File: config.mk
export PLATFORM = ihp-sg13g2
export DESIGN_NAME = systolic_mem_arbiter
export DESIGN_NICKNAME = d
export VERILOG_FILES = /design/src/rtl/systolic_mem_arbiter_pkg.sv /design/src/rtl/systolic_mem_arbiter.sv
export SDC_FILE = /design/constraint.sdc
export NUM_CORES = 1
export LEC_CHECK = 0
export ABC_CLOCK_PERIOD_IN_PS = 1400
export BUFFER_PORTS_ARGS = -buffer_cell sg13g2_buf_2
export CAP_MARGIN = 20
export CORE_MARGIN = 24
export CORE_UTILIZATION = 26
export DETAILED_ROUTE_END_ITERATION = 7
export PLACE_DENSITY_LB_ADDON = 0.05
export SLEW_MARGIN = 5
export SYNTH_ARGS = -nofsm -noshare
export SYNTH_HDL_FRONTEND = slang
export SYNTH_SLANG_ARGS = --single-unit
export TNS_END_PERCENT = 30
File: constraint.sdc
create_clock -name clk -period 1.4 [get_ports clk]
set_input_delay 0.21 -clock clk [delete_from_list [all_inputs] [get_ports clk]]
set_output_delay 0.21 -clock clk [all_outputs]
set_load 0.05 [all_outputs]
File: src/rtl/systolic_mem_arbiter_pkg.sv
// Shared types for the systolic memory arbiter: FSM state encoding and
// requester index constants used by the arbiter and its test environment.
package SystolicTypes;

    typedef enum logic [1:0] {
        ARB_IDLE = 2'd0,
        OWN0     = 2'd1,
        OWN1     = 2'd2
    } arb_state_t;

    localparam logic REQ_SYS  = 1'b0;
    localparam logic REQ_HOST = 1'b1;

endpackage

File: src/rtl/systolic_mem_arbiter.sv
// Two-requester memory arbiter (systolic controller vs host loader) with burst
// locking, bounded lock under contention, read-valid routing and usage counters.
module systolic_mem_arbiter
    import SystolicTypes::*;
#(
    parameter int WIDTH     = 16,
    parameter int AW        = 12,
    parameter int MAX_BURST = 16
) (
    input  logic                    clk,
    input  logic                    rst,
    input  logic [1:0]              req,
    input  logic [1:0]              we,
    input  logic [1:0]              lock,
    input  logic [AW-1:0]           addr0,
    input  logic [AW-1:0]           addr1,
    input  logic signed [WIDTH-1:0] wdata0,
    input  logic signed [WIDTH-1:0] wdata1,
    output logic [1:0]              gnt,
    output logic signed [WIDTH-1:0] rdata,
    output logic [1:0]              rvalid,
    output logic [AW-1:0]           mem_addr,
    output logic                    mem_we,
    output logic signed [WIDTH-1:0] mem_wdata,
    input  logic signed [WIDTH-1:0] mem_rdata,
    output arb_state_t              arb_state,
    output logic [31:0]             grant_cycles0,
    output logic [31:0]             grant_cycles1,
    output logic [31:0]             contention_count
);

    localparam int BW = (MAX_BURST > 1) ? $clog2(MAX_BURST) : 1;
    localparam logic [BW-1:0] BURST_LAST = BW'(MAX_BURST - 1);

    arb_state_t    state_q, state_d;
    logic          last_owner_q, last_owner_d;
    logic [BW-1:0] burst_q, burst_d;
    logic [1:0]    rvalid_q, rvalid_d;
    logic [31:0]   gc0_q, gc0_d, gc1_q, gc1_d, cont_q, cont_d;

    logic owning, own, oth, hold, issue;

    // Tie-break: with both requesting, the one that did not own last wins.
    function automatic logic rr_pick(input logic [1:0] r, input logic last);
        if (r == 2'b11) return ~last;
        return r[1] ? REQ_HOST : REQ_SYS;
    endfunction

    assign owning = (state_q != ARB_IDLE);
    assign own    = (state_q == OWN1);
    assign oth    = ~own;

    // NOTE: every signal written below gets a default first, so no path leaves
    // a value unassigned and no latch is inferred.
    always_comb begin
        state_d      = state_q;
        last_owner_d = last_owner_q;
        hold         = 1'b0;
        unique case (state_q)
            ARB_IDLE: begin
                if (|req) state_d = rr_pick(req, last_owner_q) ? OWN1 : OWN0;
            end
            OWN0, OWN1: begin
                hold = req[own] && (!req[oth] || (lock[own] && burst_q != BURST_LAST));
                if (!hold) begin
                    state_d      = req[oth] ? (oth ? OWN1 : OWN0) : ARB_IDLE;
                    last_owner_d = own;
                end
            end
            default: state_d = ARB_IDLE;
        endcase

        if (state_d == ARB_IDLE || state_d != state_q) burst_d = '0;
        else if (burst_q != BURST_LAST)                burst_d = burst_q + 1'b1;
        else                                           burst_d = burst_q;

        gc0_d  = gc0_q  + {31'd0, state_q == OWN0};
        gc1_d  = gc1_q  + {31'd0, state_q == OWN1};
        cont_d = cont_q + {31'd0, owning && req[oth]};
    end

    // Memory port and grant are gated by reset so an aborted burst issues nothing.
    assign issue     = rst && owning && req[own];
    assign mem_addr  = issue ? (own ? addr1 : addr0) : '0;
    assign mem_we    = issue && we[own];
    assign mem_wdata = issue ? (own ? wdata1 : wdata0) : '0;
    assign rvalid_d  = (issue && !we[own]) ? (own ? 2'b10 : 2'b01) : 2'b00;
    assign gnt       = rst ? {state_q == OWN1, state_q == OWN0} : 2'b00;

    // NOTE: sequential state uses non-blocking assignments so every register
    // samples the pre-edge values regardless of statement order.
    always_ff @(posedge clk) begin
        if (!rst) begin
            state_q      <= ARB_IDLE;
            last_owner_q <= REQ_HOST;
            burst_q      <= '0;
            rvalid_q     <= '0;
            gc0_q        <= '0;
            gc1_q        <= '0;
            cont_q       <= '0;
        end else begin
            state_q      <= state_d;
            last_owner_q <= last_owner_d;
            burst_q      <= burst_d;
            rvalid_q     <= rvalid_d;
            gc0_q        <= gc0_d;
            gc1_q        <= gc1_d;
            cont_q       <= cont_d;
        end
    end

    assign rdata            = mem_rdata;
    assign rvalid           = rvalid_q;
    assign arb_state        = state_q;
    assign grant_cycles0    = gc0_q;
    assign grant_cycles1    = gc1_q;
    assign contention_count = cont_q;

endmodule

==> results of run 1 <==
-- how the worst max path moves through the flow --
| stage | to |
|---|---|
| after floorplan | contention_count[22]$_SDFF_PN0_ |
| after global placement | grant_cycles0[20]$_SDFF_PN0_ |
| after detailed placement | grant_cycles1[28]$_SDFF_PN0_ |
| after CTS | mem_wdata[2] |
| after global routing | mem_addr[3] |
| final | mem_wdata[13] |
-- timing repair --
| item | 4_1_cts | 5_1_grt |
|---|---|---|
| hold buffers | 0 | 0 |
| pin swaps | 11 | 11 |
| setup buffers | 14 | 15 |
| resized for setup | 90 | 21 |
| setup endpoints to repair | 30 | 74 |
-- registers in the layout (all words and copies together), names as in the netlist --
| name | flops |
|---|---|
| burst_q | 4 |
| rvalid | 2 |
| last_owner_q | 1 |
| grant_cycles0 | 32 |
| grant_cycles1 | 32 |
| contention_count | 32 |
| arb_state | 2 |
-- metal layers --
layer | global-route usage [%] | vias up
Metal5 | 0 | -
Metal4 | 0.00671 | 2
Metal3 | 10.3 | 31
Metal2 | 14.0 | 2498
Metal1 | - | 3096
-- worst register-to-register path, delay by kind of cell, from the launching register on --
family          cells  stage delay (ps)
compound gates      1               70
buf+inv             4              450
flops               1              210
simple gates        4              500
-- metrics by stage --
stage                     worst slack, ps  cell area [um^2]  std cells  utilization (%)
after CTS                           -92.2             15400       1079             37.6
after global placement               56.9             13800       1032             33.8
after detailed placement             55.3             13800       1033             33.9
after floorplan                     -31.3             11800        796                -
final                               -31.1             15600       1093             38.2
after global routing                 -119             15600       1093             38.2
-- cell usage after synthesis (2+ instances only) --
cell type | count | area [um^2]
sg13g2_xor2_1 | 36 | 523
sg13g2_inv_1 | 21 | 114
sg13g2_nor4_2 | 4 | 87.1
sg13g2_nand3_1 | 24 | 218
sg13g2_mux2_1 | 9 | 163
sg13g2_nand2_1 | 92 | 668
sg13g2_nand3b_1 | 5 | 63.5
sg13g2_nor2_1 | 81 | 588
sg13g2_buf_8 | 3 | 70.8
sg13g2_nor4_1 | 9 | 98.0
sg13g2_a21oi_1 | 56 | 508
sg13g2_xnor2_1 | 29 | 421
sg13g2_nand4_1 | 40 | 435
sg13g2_nor2b_1 | 3 | 27.2
sg13g2_buf_1 | 53 | 385
sg13g2_and4_1 | 8 | 116
sg13g2_buf_4 | 4 | 58.1
sg13g2_nor3_2 | 4 | 65.3
sg13g2_nand2b_1 | 5 | 45.4
sg13g2_a22oi_1 | 2 | 21.7
sg13g2_and3_1 | 8 | 102
sg13g2_buf_2 | 4 | 36.3
sg13g2_o21ai_1 | 26 | 236
sg13g2_and2_1 | 27 | 245
sg13g2_nor3_1 | 10 | 90.7
sg13g2_dfrbpq_1 | 105 | 5140
sg13g2_or3_1 | 19 | 241
-- cells by family (layout without fill, tap and decap cells) --
| logic type | after synthesis | after routing |
|---|---|---|
| xor+xnor | 65 | 65 |
| buf+inv | 85 | 382 |
| mux | 9 | 9 |
| other cells | 1 | 105 |
| flops | 105 | 105 |
| simple gates | 341 | 341 |
| compound gates | 86 | 86 |
-- layout make-up --
class	count	area, um^2	share of cell area (%)
Sequential cell	105	5150	33.0
Timing Repair Buffer	329	3540	22.7
Multi-Input combinational cell	501	5200	33.3
Clock inverter	7	38.1	0.244
Inverter	21	114	0.732
Tie cell	105	762	4.88
Clock buffer	25	807	5.17
-- where the power goes --
part	switching [W]	internal [W]
registers	0.0000121	0.00409
logic	0.000324	0.000258
clock network	0.000981	0.00179
total	0.00132	0.00613
==> flow_summary.json, run 1 <==
{
  "drt_pass1_iterations": 4,
  "cap_violations": 0,
  "post_synth_and_or_nand_nor_area_fraction_pct": 28.8,
  "ys_dominant_reg_cell": "sg13g2_dfrbpq_1",
  "start_kind": "register",
  "clk_path_buf_depth": 2,
  "start_util_pct": 26.5,
  "core_area_um2": 40900,
  "tritoncts_clock_tree": "built",
  "clk_latency_ps": 300,
  "via_count": 5627,
  "timing.final.hold_violations": 0,
  "post-route-min-period_ps": 1430,
  "routed-wl-metal4_um": 142,
  "fanout_violations": 1,
  "final_common_cell": "sg13g2_buf_2",
  "antenna_violating_nets_post_route": 0,
  "post_drt_via_cell_ratio": 5.15,
  "syn_area_um2": 10800,
  "combinational_family_with_the_most_area_after_synthesis": "simple AND/OR/NAND/NOR gates",
  "drive_gt1_share_pct": 27.8,
  "finalWeightedCongestion": 0.588,
  "antenna_found_initial": 0,
  "final-max-slew-violation-count": 0,
  "run_status": "finished, violations left",
  "design_power_total_w": 0.00745,
  "number_of_clock_sinks": 105,
  "whs_ps": 42.0,
  "first_global_vias": 5980,
  "power_density_nw_per_um2": 477,
  "combined_global_route_utilization_of_all_metal_layers_pct": 5.98,
  "clock.fmax_ghz": 0.699,
  "cp_data_required_time_ps": 1190,
  "grt_start_max_net_pins": 17,
  "critical-path-slowest-cell": "sg13g2_dfrbpq_2",
  "grt_remaining_overflow": 0,
  "drt_wl_total_um": 28700,
  "reg2reg_depth": 9,
  "yosys.area_share.xor_xnor_pct": 8.71,
  "dieArea_um2": 63600,
  "setup.reg_to_reg.worst_slack_ps": 40,
  "max_vdd_drop_mv": 4.74,
  "slew_headroom_pct": 88.2,
  "fin_skew_ps": 3.51,
  "grt_pass1_wl_um": 43300,
  "fillCellCount": 2673,
  "setup_repair_after_global_routing_missed_its_margin": "yes",
  "layout.nets": 1160,
  "timing.critical_path.fanout_max": 5,
  "wl_per_cell_um": 26.3,
  "synth-seq-area-share_pct": 47.5,
  "postSynthCellCount": 692,
  "detailed_place_hpwl_um": 23300,
  "port_buffers": 194,
  "crit_path_cells": "buf_8, nor2b_2, a22oi_1, nand2b_2, buf_8, buf_8, a21oi_2, buf_8",
  "die_h_um": 252,
  "drc": 0,
  "cp_num_cells": 8,
  "hold_path.class": "in -> reg",
  "crit_family": "buffers and inverters",
  "worst-setup-path-type": "reg -> out",
  "hold_path_startpoint": "we[0]",
  "post_synth_mux_area_share_pct": 1.51,
  "finalWorstSetupSlack_ps": -31.1,
  "layout_worst_path_cycle_share_pct": 102,
  "n_antenna_cell": 0,
  "p_leak_nw": 1660,
  "wl_metal2_um": 15100,
  "worst-slew-pin-transition_ps": 296,
  "final_cell_mix": "181 x sg13g2_buf_2, 105 x sg13g2_tiehi, 102 x sg13g2_buf_1, 99 x sg13g2_dfrbpq_1, 92 x sg13g2_nand2_1",
  "horizontal_extent_of_the_die_um": 252,
  "ys.warnings.count": 1,
  "timing.hold.worst_path_depth": 2,
  "failed_checks": "fanout limit, setup timing",
  "regToRegEndpoint": "grant_cycles1[28]$_SDFF_PN0_",
  "hold_end": "rvalid[0]$_SDFF_PN0_",
  "cts-htree-levels": 4,
  "number_of_rows_in_the_core_area": 53,
  "clkTransAtPathRegs_ps": 30,
  "drt-initial-drc-count": 247,
  "timing.critical_path.arrival_ps": 1220,
  "timing.rr.start": "arb_state[0]$_SDFF_PN0_",
  "top_layer": "Metal5",
  "setup_viol": 29,
  "synth.lib_cells_used.distinct": 32,
  "path_common_cell": "sg13g2_buf_8",
  "cts_inserted_buffers": 17,
  "fin_tns_setup_ps": -398,
  "flow.area_growth_from_synthesis_pct": 44.2,
  "post_synth.cell_area_avg_um2": 15.7,
  "setup.worst_path.end_class": "output port",
  "critical_path.max_stage_delay_ps": 210,
  "ports": 227,
  "synth-compound-area-share_pct": 7.33,
  "cts_root_buffer": "sg13g2_buf_8",
  "synth_seq_cells": 105,
  "critical_path_buf_inv_count": 4,
  "well_tap_count": 0,
  "crit_start": "arb_state[0]$_SDFF_PN0_",
  "routed-wl-metal3_um": 13500
}
No activity file was read; power rests on OpenSTA's default activity.
==> run 2, diff against run 1 <==
--- a/config.mk
+++ b/config.mk
@@ -8,7 +8,7 @@
 export ABC_CLOCK_PERIOD_IN_PS = 1400
 export BUFFER_PORTS_ARGS = -buffer_cell sg13g2_buf_2
 export CAP_MARGIN = 20
-export CORE_MARGIN = 24
+export CORE_MARGIN = 25
 export CORE_UTILIZATION = 26
 export DETAILED_ROUTE_END_ITERATION = 7
 export PLACE_DENSITY_LB_ADDON = 0.05
==> flow_summary.json, run 2 (synthesized netlist as in run 1, its figures left out) <==
{
  "run_status": "finished, violations left",
  "failed_checks": "fanout limit",
  "timing.rr.start": "contention_count[11]$_SDFF_PN0_",
  "setup.worst_path.end_class": "output port",
  "n_antenna_cell": 0,
  "wl_per_cell_um": 26.8,
  "design_power_total_w": 0.00742,
  "horizontal_extent_of_the_die_um": 254,
  "hold_path_startpoint": "we[0]",
  "setup_repair_after_global_routing_missed_its_margin": "yes",
  "die_h_um": 254,
  "finalWeightedCongestion": 0.564,
  "combPwrFrac_pct": 7.6,
  "tritoncts_clock_tree": "built",
  "layout_worst_path_cycle_share_pct": 99.5,
  "dpl.cell_count": 1027,
  "fin_skew_ps": 5.15,
  "timing.critical_path.arrival_ps": 1180,
  "setup_viol": 0,
  "clkTransAtPathRegs_ps": 30,
  "power_frac_clock_pct": 37.2,
  "whs_ps": 37.3,
  "combined_global_route_utilization_of_all_metal_layers_pct": 5.86,
  "cts-htree-levels": 4,
  "grt_remaining_overflow": 0,
  "timing.critical_path.fanout_max": 5,
  "clock.fmax_ghz": 0.718,
  "clk_latency_ps": 300,
  "start_util_pct": 26.6,
  "layout.nets": 1134,
  "regToRegEndpoint": "contention_count[21]$_SDFF_PN0_",
  "cp_data_required_time_ps": 1190,
  "grt_pass1_wl_um": 42600,
  "timing.hold.worst_path_depth": 2,
  "power_density_nw_per_um2": 480,
  "final_common_cell": "sg13g2_buf_2",
  "ports": 227,
  "internal_w": 0.00612,
  "antenna_found_initial": 0,
  "timing.final.hold_violations": 0,
  "post_layout_nonfiller_instances": 1067,
  "finalWorstSetupSlack_ps": 7.66,
  "antenna_violating_nets_post_route": 0,
  "grtUsagemetal2_pct": 14.2,
  "number_of_rows_in_the_core_area": 53,
  "number_of_clock_sinks": 105,
  "hold_path.class": "in -> reg",
  "fillCellCount": 2696,
  "post-route-min-period_ps": 1390,
  "hold_buffers": 0,
  "dieArea_um2": 64600,
  "final-max-slew-violation-count": 0,
  "fanout_violations": 1,
  "drt-initial-drc-count": 218,
  "max_vdd_drop_mv": 5.53,
  "dpl_worst_slack_ps": 44.5,
  "setup.reg_to_reg.worst_slack_ps": 40,
  "p_sw_w": 0.00129,
  "grt_start_max_net_pins": 17,
  "top_usage_layer": "Metal2",
  "first_global_vias": 5831,
  "start_kind": "register",
  "worst-slew-pin-transition_ps": 256,
  "well_tap_count": 0,
  "drive_gt1_share_pct": 28.2,
  "core_area_um2": 40800,
  "detailed_place_hpwl_um": 23500,
  "p_leak_nw": 1660,
  "final_cell_mix": "185 x sg13g2_buf_2, 105 x sg13g2_tiehi, 100 x sg13g2_dfrbpq_1, 92 x sg13g2_nand2_1, 81 x sg13g2_nor2_1",
  "flow.area_growth_from_synthesis_pct": 42.5,
  "cts_inserted_buffers": 17,
  "grt.metal3_usage_pct": 9.68,
  "seq_area_um2": 5150,
  "slew_headroom_pct": 89.8,
  "drt_wl_total_um": 28600,
  "worst-setup-path-type": "reg -> out",
  "multi_input_comb_area_um2": 5190,
  "power.sequential.fraction_pct": 55.2,
  "via_count": 5485,
  "drc": 0,
  "netSwitchingFraction_pct": 17.4,
  "post_drt_via_cell_ratio": 5.14,
  "hold_end": "rvalid[0]$_SDFF_PN0_",
  "port_buffers": 194,
  "cap_violations": 0,
  "drt_pass1_iterations": 4,
  "reg2reg_depth": 6,
  "cts_root_buffer": "sg13g2_buf_8",
  "clk_path_buf_depth": 2,
  "metal4_usage_pct": 0.00667
}
==> run 2: repair_timing <==
action	in CTS	in global routing
resized for setup	82	22
pin swaps	1	3
setup endpoints to repair	31	53
setup buffers	6	2
==> run 2: worst max-delay path: stages, from the launching register on <==
cell and delay (ps):
sg13g2_dfrbpq_2 210, sg13g2_buf_8 90, sg13g2_nor2b_2 50, sg13g2_a22oi_1 50, sg13g2_nand2b_2 130, sg13g2_buf_2 90
sg13g2_buf_4 90, sg13g2_a21oi_2 80, sg13g2_buf_8 100
==> run 2: worst max path at each step <==
| stage | start | to | cells after the start |
|---|---|---|---|
| after floorplan | contention_count[12]$_SDFF_PN0_ | contention_count[22]$_SDFF_PN0_ | 6 |
| after global placement | contention_count[10]$_SDFF_PN0_ | contention_count[21]$_SDFF_PN0_ | 6 |
| after detailed placement | req[0] | contention_count[12]$_SDFF_PN0_ | 7 |
| after CTS | arb_state[0]$_SDFF_PN0_ | mem_wdata[1] | 8 |
| after global routing | arb_state[0]$_SDFF_PN0_ | mem_addr[0] | 8 |
| final | arb_state[0]$_SDFF_PN0_ | mem_addr[3] | 8 |
==> run 2: power by group through the flow <==
stage	combinational [W]	sequential, W	clock, W
after floorplan	0.000305	0.00416	0
after global placement	0.000462	0.00414	0
after detailed placement	0.000461	0.00414	0
after CTS	0.000534	0.00409	0.00286
after global routing	0.000611	0.00410	0.00297
final	0.000561	0.00410	0.00276
==> run 2: stage by stage <==
| stage | setup TNS [ps] | utilization, % | area, um^2 |
|---|---|---|---|
| global placement | 0 | 33.9 | 13800 |
| finish | 0 | 37.9 | 15400 |
| CTS | -724 | 37.3 | 15200 |
| detailed placement | 0 | 33.9 | 13800 |
| global route | -2910 | 37.9 | 15400 |
| floorplan | -107 | - | 11800 |
==> run 2: area by class of cell <==
| type | count | area share [%] |
|---|---|---|
| multi-input combinational | 501 | 33.6 |
| sequential | 105 | 33.4 |
| timing repair buffer | 303 | 21.9 |
| clock buffer | 25 | 5.23 |
| tie | 105 | 4.93 |
| inverter | 21 | 0.740 |
| clock inverter | 7 | 0.247 |
==> run 2: layer usage <==
metal | vias up | routed length (um)
Metal2 | 2411 | 15700
Metal4 | 0 | 144
Metal3 | 36 | 12800
Metal5 | - | 0
Metal1 | 3038 | -
==> run 3, diff against run 2 <==
--- a/config.mk
+++ b/config.mk
@@ -11,6 +11,7 @@
 export CORE_MARGIN = 25
 export CORE_UTILIZATION = 26
 export DETAILED_ROUTE_END_ITERATION = 7
+export GPL_TIMING_DRIVEN = 0
 export PLACE_DENSITY_LB_ADDON = 0.05
 export SLEW_MARGIN = 5
 export SYNTH_ARGS = -nofsm -noshare
==> flow_summary.json, run 3 (synthesized netlist as in run 1, its figures left out) <==
{
  "post_drt_via_cell_ratio": 5.19,
  "worst-setup-path-type": "reg -> out",
  "dpl.cell_count": 1041,
  "horizontal_extent_of_the_die_um": 254,
  "dieArea_um2": 64600,
  "netSwitchingFraction_pct": 17.9,
  "well_tap_count": 0,
  "worstSetupEndpoint": "mem_wdata[5]",
  "timing.final.hold_violations": 0,
  "cts_inserted_buffers": 17,
  "max_vdd_drop_mv": 7.85,
  "layout.cell_area.non_filler_um2": 15900,
  "combined_global_route_utilization_of_all_metal_layers_pct": 6.32,
  "first_global_vias": 6018,
  "finalWorstSetupSlack_ps": -115,
  "clk_path_buf_depth": 2,
  "start_util_pct": 26.6,
  "detailed_place_hpwl_um": 25400,
  "failed_checks": "fanout limit, setup timing",
  "number_of_clock_sinks": 105,
  "fin_tns_setup_ps": -3520,
  "port_buffers": 210,
  "antenna_found_initial": 0,
  "path_common_cell": "sg13g2_buf_8",
  "drive_gt1_share_pct": 30.5,
  "drt_wl_total_um": 31200,
  "grt_pass1_wl_um": 45400,
  "setup_repair_after_global_routing_missed_its_margin": "yes",
  "number_of_rows_in_the_core_area": 53,
  "drc": 0,
  "cp_num_cells": 9,
  "critical_path.max_stage_delay_ps": 200,
  "power.sequential.fraction_pct": 54.8,
  "wl_per_cell_um": 28.3,
  "cts-htree-levels": 4,
  "critical-path-slowest-cell": "sg13g2_dfrbpq_2",
  "timing.rr.start": "arb_state[0]$_SDFF_PN0_",
  "crit_start": "arb_state[0]$_SDFF_PN0_",
  "cap_violations": 0,
  "ports": 227,
  "layout.nets": 1167,
  "final-max-slew-violation-count": 0,
  "drt_pass1_iterations": 4,
  "die_h_um": 254,
  "clkTransAtPathRegs_ps": 30,
  "setup.reg_to_reg.worst_slack_ps": -70,
  "crit_path_cells": "buf_8, nor2b_2, buf_8, a22oi_1, nand2b_2, buf_2, buf_8, a21oi_2, buf_8",
  "p_sw_w": 0.00134,
  "internal_w": 0.00614,
  "tritoncts_clock_tree": "built",
  "p_leak_nw": 1640,
  "timing.critical_path.fanout_max": 8,
  "clock.fmax_ghz": 0.660,
  "crit_family": "buffers and inverters",
  "slew_headroom_pct": 85.8,
  "finalWeightedCongestion": 0.564,
  "core_area_um2": 40800,
  "critical_path_buf_inv_count": 5,
  "regToRegEndpoint": "grant_cycles0[28]$_SDFF_PN0_",
  "post-route-min-period_ps": 1520,
  "final_common_cell": "sg13g2_buf_2",
  "timing.critical_path.arrival_ps": 1310,
  "post_layout_nonfiller_instances": 1100,
  "setup_viol": 53,
  "layout_worst_path_cycle_share_pct": 108,
  "clk_latency_ps": 310,
  "fin_skew_ps": 14.6,
  "drt-initial-drc-count": 209,
  "antenna_violating_nets_post_route": 0,
  "power_density_nw_per_um2": 471,
  "fillCellCount": 2671,
  "worst-slew-pin-transition_ps": 357,
  "detailed_place.area_um2": 13900,
  "fanout_violations": 1,
  "n_antenna_cell": 0,
  "final_cell_mix": "200 x sg13g2_buf_2, 105 x sg13g2_tiehi, 95 x sg13g2_dfrbpq_1, 92 x sg13g2_nand2_1, 87 x sg13g2_buf_1",
  "combPwrFrac_pct": 8.6,
  "setup.worst_path.end_class": "output port",
  "reg2reg_depth": 12,
  "grt_remaining_overflow": 0,
  "run_status": "finished, violations left",
  "via_count": 5705,
  "cp_data_required_time_ps": 1190,
  "grt_start_max_net_pins": 17,
  "cts_root_buffer": "sg13g2_buf_8",
  "start_kind": "register",
  "power_frac_clock_pct": 36.6,
  "flow.area_growth_from_synthesis_pct": 46.8,
  "hold_path.class": "in -> reg",
  "layout.core_utilization_pct": 39.0
}
-- run 3: changes by cell type in the layout (fill, tap and decap cells not counted), sizes merged --
cell / previous run / this run
buf: 328 / 361
-- run 3: layout make-up --
type | instances | area (um^2) | share of cell area (%)
Clock inverter | 7 | 38.1 | 0.240
Multi-Input combinational cell | 501 | 5270 | 33.2
Inverter | 21 | 114 | 0.719
Buffer | 62 | 615 | 3.87
Tie cell | 105 | 762 | 4.79
Sequential cell | 105 | 5160 | 32.5
Clock buffer | 25 | 807 | 5.08
Timing Repair Buffer | 274 | 3130 | 19.7
-- run 3: worst min-delay path by stage --
stage                     cells past startpoint                     from  slack, ps                       to
after floorplan                               1                    we[0]        270     rvalid[0]$_SDFF_PN0_
after global placement                        2  burst_q[3]$_SDFFE_PP0P_        300  burst_q[3]$_SDFFE_PP0P_
after detailed placement                      2  burst_q[3]$_SDFFE_PP0P_        290  burst_q[3]$_SDFFE_PP0P_
after CTS                                     2                    we[0]         20     rvalid[0]$_SDFF_PN0_
after global routing                          2                    we[0]         30     rvalid[0]$_SDFF_PN0_
final                                         2                    we[1]         50     rvalid[1]$_SDFF_PN0_
-- run 3: timing repair --
action | in CTS | in global routing
hold buffers | 0 | 0
resized for setup | 130 | 20
pin swaps | 16 | 17
setup buffers | 14 | 16
endpoints found under the setup margin | 110 | 82
-- run 3: metal layers --
layer / wire (um) / GRT usage, %
Metal2: 17300 / 15.4
Metal3: 13700 / 10.4
Metal4: 202 / 0
Metal5: 0 / 0
-- run 3: power by group through the flow --
stage	Sequential (W)	Clock [W]	Combinational [W]
5_1_grt	0.00410	0.00298	0.000703
3_3_place_gp	0.00414	0	0.000518
3_5_place_dp	0.00414	0	0.000543
2_1_floorplan	0.00416	0	0.000305
4_1_cts	0.00410	0.00285	0.000623
6_report	0.00410	0.00274	0.000645
-- run 3: worst reg2reg max path, stage delays in order (launching register included) --
cell and delay [ps]:
sg13g2_dfrbpq_2 210, sg13g2_buf_8 90, sg13g2_buf_1 70, sg13g2_buf_1 70, sg13g2_nor2b_2 110, sg13g2_buf_8 80, sg13g2_buf_16 70, sg13g2_nand4_1 90
sg13g2_buf_4 120, sg13g2_or3_1 150, sg13g2_buf_8 90, sg13g2_or3_1 130, sg13g2_a21oi_1 70
-- run 3: through the flow --
stage                     setup slack [ps]  hold slack, ps  power, W
after floorplan                      -31.3             269   0.00447
after global placement                -198             295   0.00465
after detailed placement              -689             293   0.00468
after CTS                             -190            22.9   0.00757
after global routing                  -202            27.9   0.00778
final                                 -115            45.9   0.00748
